`config.mk`:
```
export PLATFORM = ihp-sg13g2
export DESIGN_NAME = arq_hamming_sender
export DESIGN_NICKNAME = d
export VERILOG_FILES = /design/src/rtl/arq_hamming_sender.sv
export SDC_FILE = /design/constraint.sdc
export NUM_CORES = 1
export LEC_CHECK = 0
export BUFFER_PORTS_ARGS = -buffer_cell sg13g2_buf_2
export CAP_MARGIN = 20
export CORE_MARGIN = 18
export CORE_UTILIZATION = 55
export CTS_CLUSTER_SIZE = 6
export DETAILED_ROUTE_END_ITERATION = 8
export PLACE_DENSITY = 0.9
export SETUP_SLACK_MARGIN = 0.05
export SYNTH_ARGS = -nofsm -noshare
export SYNTH_HDL_FRONTEND = slang
export SYNTH_SLANG_ARGS = --single-unit
```
`constraint.sdc`:
```
create_clock -name clk -period 1.2 [get_ports clk]
set_input_delay 0.24 -clock clk [delete_from_list [all_inputs] [get_ports clk]]
set_output_delay 0.24 -clock clk [all_outputs]
set_load 0.01 [all_outputs]
```
`src/rtl/arq_hamming_sender.sv`:
```
// Transmit side of the nibble ARQ link: Hamming(7,4)-encodes a host nibble,
// sends it, and retransmits on nack or timeout until acked or retries run out.
module arq_hamming_sender #(
    parameter int unsigned MAX_RETRY = 3,
    parameter int unsigned TIMEOUT   = 15,
    parameter int unsigned TW        = 8
) (
    input  logic       clk,
    input  logic       rst,
    input  logic       in_valid,
    input  logic [3:0] in_data,
    output logic       in_ready,
    output logic       tx_valid,
    output logic [6:0] tx_code,
    input  logic       ack,
    input  logic       nack,
    output logic       done_ok,
    output logic       done_fail,
    output logic [2:0] retry_cnt
);

    localparam logic [1:0] ST_IDLE = 2'd0;
    localparam logic [1:0] ST_SEND = 2'd1;
    localparam logic [1:0] ST_WAIT = 2'd2;

    localparam logic [TW-1:0] TIMER_LAST = TW'(TIMEOUT - 1);
    localparam logic [2:0]    RETRY_LAST = 3'(MAX_RETRY);

    logic [1:0]    state;
    logic [1:0]    state_nxt;
    logic [TW-1:0] timer;
    logic          accept;
    logic          got_ack;
    logic          attempt_failed;
    logic          retries_left;

    // Bit i of the codeword is Hamming position i+1; parity at positions 1, 2, 4.
    function automatic logic [6:0] hamming_encode(input logic [3:0] d);
        logic [6:0] c;
        c[0] = d[0] ^ d[1] ^ d[3];
        c[1] = d[0] ^ d[2] ^ d[3];
        c[2] = d[0];
        c[3] = d[1] ^ d[2] ^ d[3];
        c[4] = d[1];
        c[5] = d[2];
        c[6] = d[3];
        return c;
    endfunction

    assign in_ready = (state == ST_IDLE);
    assign tx_valid = (state == ST_SEND);
    assign accept   = in_valid & in_ready;

    // ack outranks nack; a silent WAIT expires on its last timer value.
    assign got_ack        = (state == ST_WAIT) && ack;
    assign attempt_failed = (state == ST_WAIT) && !ack && (nack || (timer == TIMER_LAST));
    assign retries_left   = (retry_cnt != RETRY_LAST);

    always_comb begin
        state_nxt = state;
        case (state)
            ST_IDLE: begin
                if (accept) begin
                    state_nxt = ST_SEND;
                end
            end
            ST_SEND: begin
                state_nxt = ST_WAIT;
            end
            ST_WAIT: begin
                if (got_ack) begin
                    state_nxt = ST_IDLE;
                end else if (attempt_failed) begin
                    state_nxt = retries_left ? ST_SEND : ST_IDLE;
                end
            end
            default: begin
                state_nxt = ST_IDLE;
            end
        endcase
    end

    always_ff @(posedge clk) begin
        if (rst) begin
            state     <= ST_IDLE;
            tx_code   <= '0;
            retry_cnt <= '0;
            timer     <= '0;
            done_ok   <= 1'b0;
            done_fail <= 1'b0;
        end else begin
            state     <= state_nxt;
            done_ok   <= got_ack;
            done_fail <= attempt_failed && !retries_left;

            if (accept) begin
                tx_code   <= hamming_encode(in_data);
                retry_cnt <= '0;
            end else if (attempt_failed && retries_left) begin
                retry_cnt <= retry_cnt + 3'd1;
            end

            if (state == ST_SEND) begin
                timer <= '0;
            end else if (state == ST_WAIT) begin
                timer <= timer + TW'(1);
            end
        end
    end

endmodule

```
`ihp-sg13g2_excerpts/config.mk`:
```
# From ihp-sg13g2/config.mk (excerpt)
# A value set with ?= is a default, which the design's own settings replace.
export DONT_USE_CELLS += \
sg13g2_lgcp_1 \
sg13g2_sighold \
sg13g2_slgcp_1 \
sg13g2_dfrbp_2
export IO_PLACER_V ?= Metal2
export IO_PLACER_H ?= Metal3
export MIN_ROUTING_LAYER    ?= Metal2
export MAX_ROUTING_LAYER    ?= Metal5
```
`ihp-sg13g2_excerpts/tech.lef`:
```
# From ihp-sg13g2/lef/sg13g2_tech.lef (excerpt)
LAYER Metal2
  TYPE ROUTING ;
  DIRECTION VERTICAL ;
  PITCH 0.48 ;
  WIDTH 0.20 ;
END Metal2
LAYER Metal3
  TYPE ROUTING ;
  DIRECTION HORIZONTAL ;
  PITCH 0.42 ;
  WIDTH 0.20 ;
END Metal3
LAYER Metal4
  TYPE ROUTING ;
  DIRECTION VERTICAL ;
  PITCH 0.48 ;
  WIDTH 0.20 ;
END Metal4
LAYER Metal5
  TYPE ROUTING ;
  DIRECTION HORIZONTAL ;
  PITCH 0.42 ;
  WIDTH 0.20 ;
END Metal5
# From ihp-sg13g2/lef/sg13g2_stdcell.lef (excerpt)
SITE CoreSite
  CLASS CORE ;
  SIZE 0.48 BY 3.78 ;
END CoreSite
```
`ihp-sg13g2_excerpts/setRC.tcl`:
```
# From ihp-sg13g2/setRC.tcl (excerpt)
# Resistance in kohm and capacitance in pF, per um of wire. Final timing uses extracted values instead.
set_layer_rc -layer Metal2 -resistance 2.53519E-03 -capacitance 1.69121E-04
set_layer_rc -layer Metal3 -resistance 1.54329E-03 -capacitance 1.82832E-04
set_layer_rc -layer Metal4 -resistance 6.31424E-04 -capacitance 1.66454E-04
set_layer_rc -layer Metal5 -resistance 6.84051E-04 -capacitance 8.57431E-05
set_wire_rc -signal -resistance 2.07259E-03 -capacitance 1.73072E-04
set_wire_rc -clock -resistance 2.48603E-03 -capacitance 1.44812E-04
```
`ihp-sg13g2_excerpts/cells.lib`:
```
/* An excerpt, not the whole library; the values are those that the flow read. Cells: for some kinds
   of gate, the type with the most total area after synthesis (run 1). Some cells of the worst setup
   path after layout (run 1) are included. Some of that path's arcs have their delay table, with
   only the index points near the path's slews and loads. Everything else is left out. */
/* ihp-sg13g2/lib/sg13g2_stdcell_typ_1p20V_25C.lib */
library (sg13g2_stdcell_typ_1p20V_25C) {
  delay_model : table_lookup;
  capacitive_load_unit (1,pf);
  leakage_power_unit : "1pW";
  time_unit : "1ns";
  voltage_unit : "1V";
  nom_temperature : 25;
  nom_voltage : 1.2;
  operating_conditions (sg13g2_stdcell_typ_1p20V_25C) {
    process : 1;
    temperature : 25;
    voltage : 1.2;
  }
  lu_table_template (TIMING_DELAY_7x7ds1) {
    variable_1 : input_net_transition;
    variable_2 : total_output_net_capacitance;
  }
  cell (sg13g2_a21oi_1) {
    area : 9.072;
    cell_leakage_power : 114.477;
    pin (Y) {
      direction : "output";
      function : "!((A1*A2)+B1)";
      max_capacitance : 0.3;
    }
    pin (A1) {
      direction : "input";
      capacitance : 0.00301392;
    }
    pin (A2) {
      direction : "input";
      capacitance : 0.00304949;
    }
    pin (B1) {
      direction : "input";
      capacitance : 0.00287829;
    }
  }
  cell (sg13g2_buf_1) {
    area : 7.2576;
    pin (X) {
      direction : "output";
      function : "A";
      max_capacitance : 0.3;
      timing () {
        related_pin : "A";
        timing_sense : positive_unate;
        timing_type : combinational;
        cell_rise (TIMING_DELAY_7x7ds1) {
          index_1 ("0.0186, 0.0966, 0.174");
          index_2 ("0.001, 0.0234, 0.039");
          values ( \
            "0.0497009, 0.115315, 0.158891", \
            "0.0829743, 0.149228, 0.192875", \
            "0.103788, 0.170779, 0.214343" \
          );
        }
      }
    }
    pin (A) {
      direction : "input";
      capacitance : 0.00226339;
    }
  }
  cell (sg13g2_buf_2) {
    area : 9.072;
    pin (X) {
      direction : "output";
      function : "A";
      max_capacitance : 0.6;
      timing () {
        related_pin : "A";
        timing_sense : positive_unate;
        timing_type : combinational;
        cell_fall (TIMING_DELAY_7x7ds1) {
          index_1 ("0.0186, 0.0966");
          index_2 ("0.001, 0.0468, 0.078");
          values ( \
            "0.0610477, 0.122568, 0.157706", \
            "0.0973287, 0.160149, 0.195372" \
          );
        }
      }
    }
    pin (A) {
      direction : "input";
      capacitance : 0.00261926;
    }
  }
  cell (sg13g2_dfrbpq_1) {
    area : 48.9888;
    cell_leakage_power : 510.516;
    pin (Q) {
      direction : "output";
      function : "IQ";
      max_capacitance : 0.3;
      timing () {
        related_pin : "CLK";
        timing_sense : non_unate;
        timing_type : rising_edge;
        cell_rise (TIMING_DELAY_7x7ds1) {
          index_1 ("0.0186, 0.0966");
          index_2 ("0.001, 0.0234");
          values ( \
            "0.156312, 0.221556", \
            "0.193883, 0.259702" \
          );
        }
      }
    }
    pin (CLK) {
      direction : "input";
      capacitance : 0.00276968;
    }
    pin (D) {
      direction : "input";
      capacitance : 0.00141962;
    }
    pin (RESET_B) {
      direction : "input";
      capacitance : 0.00508666;
    }
    ff (IQ,IQN) {
      clear : "RESET_B'";
      clocked_on : "CLK";
      next_state : "D";
    }
  }
  cell (sg13g2_inv_1) {
    area : 5.4432;
    pin (Y) {
      direction : "output";
      function : "!(A)";
      max_capacitance : 0.3;
      timing () {
        related_pin : "A";
        timing_sense : negative_unate;
        timing_type : combinational;
        cell_fall (TIMING_DELAY_7x7ds1) {
          index_1 ("0.0186, 0.0966, 0.174");
          index_2 ("0.001, 0.0234, 0.039");
          values ( \
            "0.0198838, 0.0721482, 0.106608", \
            "0.0396842, 0.11785, 0.155482", \
            "0.0504068, 0.151895, 0.196172" \
          );
        }
      }
    }
    pin (A) {
      direction : "input";
      capacitance : 0.00286745;
    }
  }
  cell (sg13g2_nand2_1) {
    area : 7.2576;
    cell_leakage_power : 81.2456;
    pin (Y) {
      direction : "output";
      function : "!(A*B)";
      max_capacitance : 0.3;
    }
    pin (A) {
      direction : "input";
      capacitance : 0.00288593;
    }
    pin (B) {
      direction : "input";
      capacitance : 0.00297812;
    }
  }
  cell (sg13g2_nand2b_1) {
    area : 9.072;
    pin (Y) {
      direction : "output";
      function : "!(!A_N*B)";
      max_capacitance : 0.3;
      timing () {
        related_pin : "A_N";
        timing_sense : positive_unate;
        timing_type : combinational;
        cell_rise (TIMING_DELAY_7x7ds1) {
          index_1 ("0.0966, 0.174, 0.3294");
          index_2 ("0.001, 0.0234");
          values ( \
            "0.0854411, 0.151485", \
            "0.106475, 0.173123", \
            "0.136113, 0.205001" \
          );
        }
      }
    }
    pin (A_N) {
      direction : "input";
      capacitance : 0.00224218;
    }
    pin (B) {
      direction : "input";
      capacitance : 0.00302537;
    }
  }
  cell (sg13g2_o21ai_1) {
    area : 9.072;
    cell_leakage_power : 126.64;
    pin (Y) {
      direction : "output";
      function : "!((A1+A2)*B1)";
      max_capacitance : 0.3;
    }
    pin (A1) {
      direction : "input";
      capacitance : 0.00337155;
    }
    pin (A2) {
      direction : "input";
      capacitance : 0.0033406;
    }
    pin (B1) {
      direction : "input";
      capacitance : 0.00320963;
    }
  }
  cell (sg13g2_xnor2_1) {
    area : 14.5152;
    cell_leakage_power : 194.767;
    pin (Y) {
      direction : "output";
      function : "!(A^B)";
      max_capacitance : 0.3;
    }
    pin (A) {
      direction : "input";
      capacitance : 0.00562179;
    }
    pin (B) {
      direction : "input";
      capacitance : 0.00508831;
    }
  }
}
```
======== Cells and area after synthesis (run 1), for the excerpt's cell types ========
cells by type
  cell                           count  area of all instances (um2)
  dfrbpq_1                       22     1077.8
  xnor2_1                        9      130.6
  a21oi_1                        12     108.9
  nand2_1                        15     108.9
  o21ai_1                        9      81.6
  nand2b_1                       8      72.6
  inv_1                          9      49.0
  buf_1                          3      21.8
  buf_2                          1      9.1
  types not in the excerpt (18)  48     506.2
  total                          136    2166.4

======== Cell delays on the worst setup path of the routed design (run 1) ========
Loads are pin plus wire capacitance. Wire resistance can move a delay away from a plain table lookup.
start of the path
  kind .................................... reg2out
  launch clock arrival .................... 0.2010 ns
arc by arc
  cell      pins      transitions   input wire delay (ns)  slew at the input (ns)  fanout  load (pF)  cell delay (ns)
  dfrbpq_1  CLK -> Q  rise -> rise  0.0000                 0.0670                  3       0.0179     0.2291
  buf_1     A -> X    rise -> rise  0.0002                 0.0806                  7       0.0336     0.1703
  nand2b_1  A_N -> Y  rise -> rise  0.0006                 0.1427                  3       0.0112     0.1281
  inv_1     A -> Y    rise -> fall  0.0001                 0.0637                  1       0.0044     0.0416
  buf_2     A -> X    fall -> fall  0.0000                 0.0277                  1       0.0122     0.0804
end of the path
  data arrival time ....................... 0.8515 ns
  required time ........................... 0.9600 ns
  slack ................................... 0.1085 ns

==> results of run 1 <==
-- critical path, stage by stage (launching register included) --
cell	delay [ns]
dfrbpq_1	0.23
buf_1	0.17
nand2b_1	0.13
inv_1	0.04
buf_2	0.08
-- cell usage after synthesis (all sizes together), types with 3 or more instances --
master | count | area [um^2]
a21oi | 12 | 109
a221oi | 3 | 43.5
buf | 5 | 54.4
dfrbpq | 22 | 1080
inv | 9 | 49.0
nand2 | 16 | 120
nand2b | 9 | 87.1
nand3 | 7 | 63.5
nor2 | 12 | 94.3
nor2b | 3 | 27.2
nor3 | 4 | 36.3
nor4 | 5 | 65.3
o21ai | 9 | 81.6
xnor2 | 9 | 131
-- power groups by stage --
stage	combinational (mW)	clock, mW	sequential (mW)
2_1_floorplan	0.0844	0	1.05
3_3_place_gp	0.131	0	1.05
3_5_place_dp	0.136	0	1.05
4_1_cts	0.137	0.254	1.03
5_1_grt	0.154	0.283	1.03
6_report	0.138	0.242	1.03
-- state kept, by name (all words and copies together), names as in the netlist --
name and count:
done_fail 1, done_ok 1, retry_cnt 3, state 2, timer 8, tx_code 7
-- through the flow --
stage / setup slack, ns / cell area (um^2) / utilization (%) / std cells / hold slack, ns
5_1_grt: 0.0508 / 2570 / 68.2 / 188 / 0.208
4_1_cts: 0.118 / 2570 / 68.2 / 188 / 0.219
3_5_place_dp: 0.159 / 2520 / 66.7 / 181 / 0.285
2_1_floorplan: 0.280 / 2320 / - / 157 / 0.298
6_report: 0.108 / 2570 / 68.2 / 188 / 0.227
3_3_place_gp: 0.233 / 2520 / 66.7 / 181 / 0.282
-- path summary, 6_finish.rpt --
path | startpoint | endpoint | slack [ns] | depth (start not counted)
worst max-delay path | state[1] | tx_valid | 0.11 | 4
worst min-delay path | in_data[1] | tx_code[4] | 0.23 | 3
worst max register to register | timer[0] | retry_cnt[1] | 0.13 | 4
worst min register to register | tx_code[0] | tx_code[0] | 0.30 | 2
-- per-layer routing --
| layer | track usage (%) | part of all wire [%] | up-vias |
|---|---|---|---|
| Metal5 | 0 | 0 | - |
| Metal4 | 0 | 2.7 | 0 |
| Metal3 | 8.24 | 43 | 28 |
| Metal2 | 15.6 | 54 | 457 |
| Metal1 | - | - | 564 |
-- repair_timing --
item                       in CTS  in global routing
setup endpoints to repair       0                  2
hold buffers                    0                  0
gates resized for setup         0                  1
-- logic make-up after synthesis --
kind of cell,Yosys count
compound gates,25
xor+xnor,10
buf+inv,14
flops,22
other cells,1
simple gates,64
-- layout make-up --
| cell class | instances | share of cell area, % |
|---|---|---|
| flip-flops and latches | 22 | 41.9 |
| clock buffers | 5 | 1.76 |
| multi-input cells | 99 | 38.0 |
| repair buffers | 29 | 9.87 |
| clock inverters | 2 | 0.423 |
| tie cells | 22 | 6.20 |
| inverters | 9 | 1.90 |
==> impl_metrics.tcl, run 1 <==
set metrics [dict create \
    outcome "completed" \
    grt.total_usage_pct 5.73 \
    grt_pass1_wl_um 5970 \
    cts_buffers 5 \
    nFillCells 198 \
    hold_violations 0 \
    worst_ir_drop_vdd_uv 5320 \
    dp_hpwl_um 2910 \
    routed_via_density 5.58 \
    drive_above_1_share_pct 18.1 \
    grt-ovfl-total 0 \
    antennaDiodeCount 0 \
    critical_path.endpoint_type "primary output" \
    wl_metal3_um 1580 \
    cts_tree "built" \
    fin_crit_sh_pct 91.0 \
    ios 23 \
    synth_comb_area_leader "simple AND/OR/NAND/NOR gates" \
    initial_core_util_pct 57.4 \
    dieArea_um2 9750 \
    multi_input_area_um2 978 \
    final_cell_mix "buf_2 (29), dfrbpq_1 (22), tiehi (22)" \
    layout_commonest_cell "buf_2" \
    cts_sinks 22 \
    fp.dieW_um 98.8 \
    first_iter_violations 62 \
    htreeDepth 2 \
    nets 197 \
    period_minus_slack_ns 1.09 \
    rows 16 \
    skew_ns 0.00629 \
    ant_nets 0 \
    port-buffer-count 22 \
    p_sw_uw 246 \
    die_h_um 98.8 \
    ys_ff_latch 22 \
    totalPowerFinal_mw 1.41 \
    internal_power_mw 1.16 \
    rsz0062_at_grt "no" \
    cts_setup_buffers 0 \
    max_slew_margin_pct 90.6 \
    yosys_most_used_dff "dfrbpq_1" \
    grt_pass1_vias 1012 \
    seqPwrFrac_pct 73.0 \
    min_path_type "in2reg" \
    powerDensity_nw_per_um2 547 \
    fmax_ghz 0.916 \
    routed_wl_um 3670 \
    drv_fanout 0 \
    syn_inst 136 \
    cap_violations 0 \
    synthMuxAreaShare_pct 0 \
    clock_latency_ns 0.20 \
    clkPwrFrac_pct 17.2 \
    synth-simple-area-share_pct 27.1 \
    tightest_slew_ns 0.236 \
    yosysWarnings 1 \
    crit_path_max_fanout 7 \
    syn_area_per_cell_um2 15.9 \
    setup_tns_ns 0 \
    syn_to_final_growth_pct 18.8 \
    clockBufferDepth 2 \
    cts.clk_slew.worst_paths_ns 0.07 \
    start_kind "register" \
    synth_cell_types 27 \
    gp_congestion 0.498 \
    p_leak_nw 83.6 \
    antenna_found_initial 0 \
    synth_area_um2 2170 \
    finalSetupViolCount 0 \
    synth_compound_area_share_pct 11.3 \
    arrival_ns 0.85 \
    p_comb_share_pct 9.8 \
    n_tap_cell 0 \
    wire_per_inst_um 19.5 \
    final-seq-area_um2 1080 \
    crit_required_ns 0.96 \
    slew_viol_final 0 \
    critPathKind "reg2out" \
    vias 1049 \
    cts_root_buffer "buf_2" \
    synth-seq-area-share_pct 49.7 \
    synthXorXnorAreaFrac_pct 6.70 \
    wl_metal2_um 1980 \
    coreArea_um2 3770 \
    drc 0 \
    grt_max_degree 9 \
    wl_metal4_um 98 \
    power_switching_share_pct 17.4 \
    firstDrtPassIters 4 \
]
Note: power is estimated with default switching activity, not from simulation.
==> run 2: changes to the inputs <==
--- a/config.mk
+++ b/config.mk
@@ -5,13 +5,14 @@
 export SDC_FILE = /design/constraint.sdc
 export NUM_CORES = 1
 export LEC_CHECK = 0
+export ABC_CLOCK_PERIOD_IN_PS = 1200
 export BUFFER_PORTS_ARGS = -buffer_cell sg13g2_buf_2
 export CAP_MARGIN = 20
 export CORE_MARGIN = 18
 export CORE_UTILIZATION = 55
 export CTS_CLUSTER_SIZE = 6
 export DETAILED_ROUTE_END_ITERATION = 8
-export PLACE_DENSITY = 0.9
+export PLACE_DENSITY = 0.8
 export SETUP_SLACK_MARGIN = 0.05
 export SYNTH_ARGS = -nofsm -noshare
 export SYNTH_HDL_FRONTEND = slang
==> impl_metrics.tcl, run 2 (same netlist as run 1, synthesis figures left out) <==
set metrics [dict create \
    outcome "completed" \
    final_cell_mix "buf_2 (32), tiehi (22), dfrbpq_1 (21)" \
    final_util_pct 68.6 \
    finalSetupViolCount 0 \
    worst_ir_drop_vdd_uv 4700 \
    max_slew_margin_pct 91.9 \
    skew_ns 0.00599 \
    wl_metal2_um 2150 \
    dp_hpwl_um 2980 \
    r2r_start "timer[1]" \
    start_kind "register" \
    fin_crit_sh_pct 89.8 \
    drv_fanout 0 \
    cts_sinks 22 \
    coreArea_um2 3770 \
    slew_viol_final 0 \
    arrival_ns 0.84 \
    fmax_ghz 0.928 \
    holdBufCountCts 0 \
    tightest_slew_ns 0.204 \
    largest_reg_flops 8 \
    antennaDiodeCount 0 \
    min_delay_worst_endpoint "tx_code[5]" \
    wire_per_inst_um 20.0 \
    dieArea_um2 9750 \
    setup_tns_ns 0 \
    initial_core_util_pct 57.4 \
    ff2ff_path_depth 4 \
    nFillCells 199 \
    layout_commonest_cell "buf_2" \
    cts_tree "built" \
    drive_above_1_share_pct 20.1 \
    cts_root_buffer "buf_2" \
    port-buffer-count 22 \
    grtUsagemetal2_pct 16.9 \
    r2r_end "retry_cnt[0]" \
    wl_metal4_um 125 \
    critPathKind "reg2out" \
    gp_congestion 0.510 \
    busiest_layer "Metal2" \
    fp.dieW_um 98.8 \
    holdPathStages 2 \
    n_tap_cell 0 \
    antenna_found_initial 0 \
    grt_max_degree 9 \
    wl_metal3_um 1500 \
    cts.clk_slew.worst_paths_ns 0.07 \
    p_leak_nw 82.0 \
    vias 1036 \
    instances_no_fill 189 \
    cts_buffers 5 \
    metal3_usage_pct 8.43 \
    grt_pass1_vias 1030 \
    rsz0062_at_grt "yes" \
    reg2reg_slack_ns 0.18 \
    crit_path_max_fanout 7 \
    grt.total_usage_pct 6.05 \
    reg_top3 "timer x8, tx_code x7, retry_cnt x3" \
    syn_to_final_growth_pct 19.5 \
    min_path_type "in2reg" \
    die_h_um 98.8 \
    nets 198 \
    powerDensity_nw_per_um2 545 \
    period_minus_slack_ns 1.08 \
    regMostFlops "timer" \
    htreeDepth 2 \
    cap_violations 0 \
    ant_nets 0 \
    clockBufferDepth 2 \
    critical_path.endpoint_type "primary output" \
    drc 0 \
    crit_required_ns 0.96 \
    min_from "rst" \
    hold_violations 0 \
    metal4_usage_pct 0 \
    grt_pass1_wl_um 6180 \
    firstDrtPassIters 4 \
    clock_latency_ns 0.20 \
    first_iter_violations 66 \
    grt-ovfl-total 0 \
    routed_via_density 5.48 \
    routed_wl_um 3790 \
    dp_cells 180 \
    ios 23 \
    rows 16 \
]
[run 2: cell count changes in the layout (fill, tap and decap cells not counted)]
cell	previous run	this run
dfrbpq_1	22	21
buf_1	5	3
dfrbpq_2	0	1
buf_2	29	32
[run 2: worst max-delay path: stages (launching register included)]
cell and delay (ns):
dfrbpq_1 0.21, buf_2 0.12, buf_2 0.12, nand2b_1 0.07
inv_1 0.04, buf_2 0.08
[run 2: where the power goes]
group,total (mW),switching (mW),internal (mW)
sequential,1.03,0.0121,1.02
combinational,0.140,0.0801,0.0594
clock,0.242,0.153,0.0883
total,1.41,0.246,1.17
[run 2: worst max path at each step]
stage / to / start
floorplan: retry_cnt[0] / timer[0]
global placement: done_fail / timer[0]
detailed placement: retry_cnt[0] / timer[0]
CTS: tx_valid / state[0]
global route: tx_valid / state[0]
finish: tx_valid / state[0]
[run 2: final cells by class]
class                   instances  area, um^2  share of cell area, %
clock inverters                 2        10.9                  0.420
clock buffers                   5        45.4                   1.75
multi-input cells              99         978                   37.8
tie cells                      22         160                   6.17
repair buffers                 30         267                   10.3
inverters                       9        49.0                   1.89
flip-flops and latches         22        1080                   41.7
[run 2: what timing repair did]
| action | CTS | global route |
|---|---|---|
| setup endpoints to repair | 1 | 4 |
| pin swaps | 0 | 1 |
| gates resized for setup | 2 | 1 |
| setup buffers | 0 | 2 |
[run 2: metal layers]
| metal | up-vias | share of wire [%] |
|---|---|---|
| Metal5 | - | 0.37 |
| Metal1 | 561 | - |
| Metal3 | 26 | 40 |
| Metal2 | 447 | 57 |
| Metal4 | 2 | 3.3 |
[run 2: stage by stage]
stage,total power [mW],setup WS [ns],cell area (um^2),hold slack [ns]
after floorplan,1.13,0.280,2320,0.298
after global placement,1.18,0.218,2510,0.281
after detailed placement,1.18,0.182,2510,0.286
after CTS,1.42,0.0697,2570,0.202
after global routing,1.47,0.0303,2590,0.188
final,1.41,0.122,2590,0.211
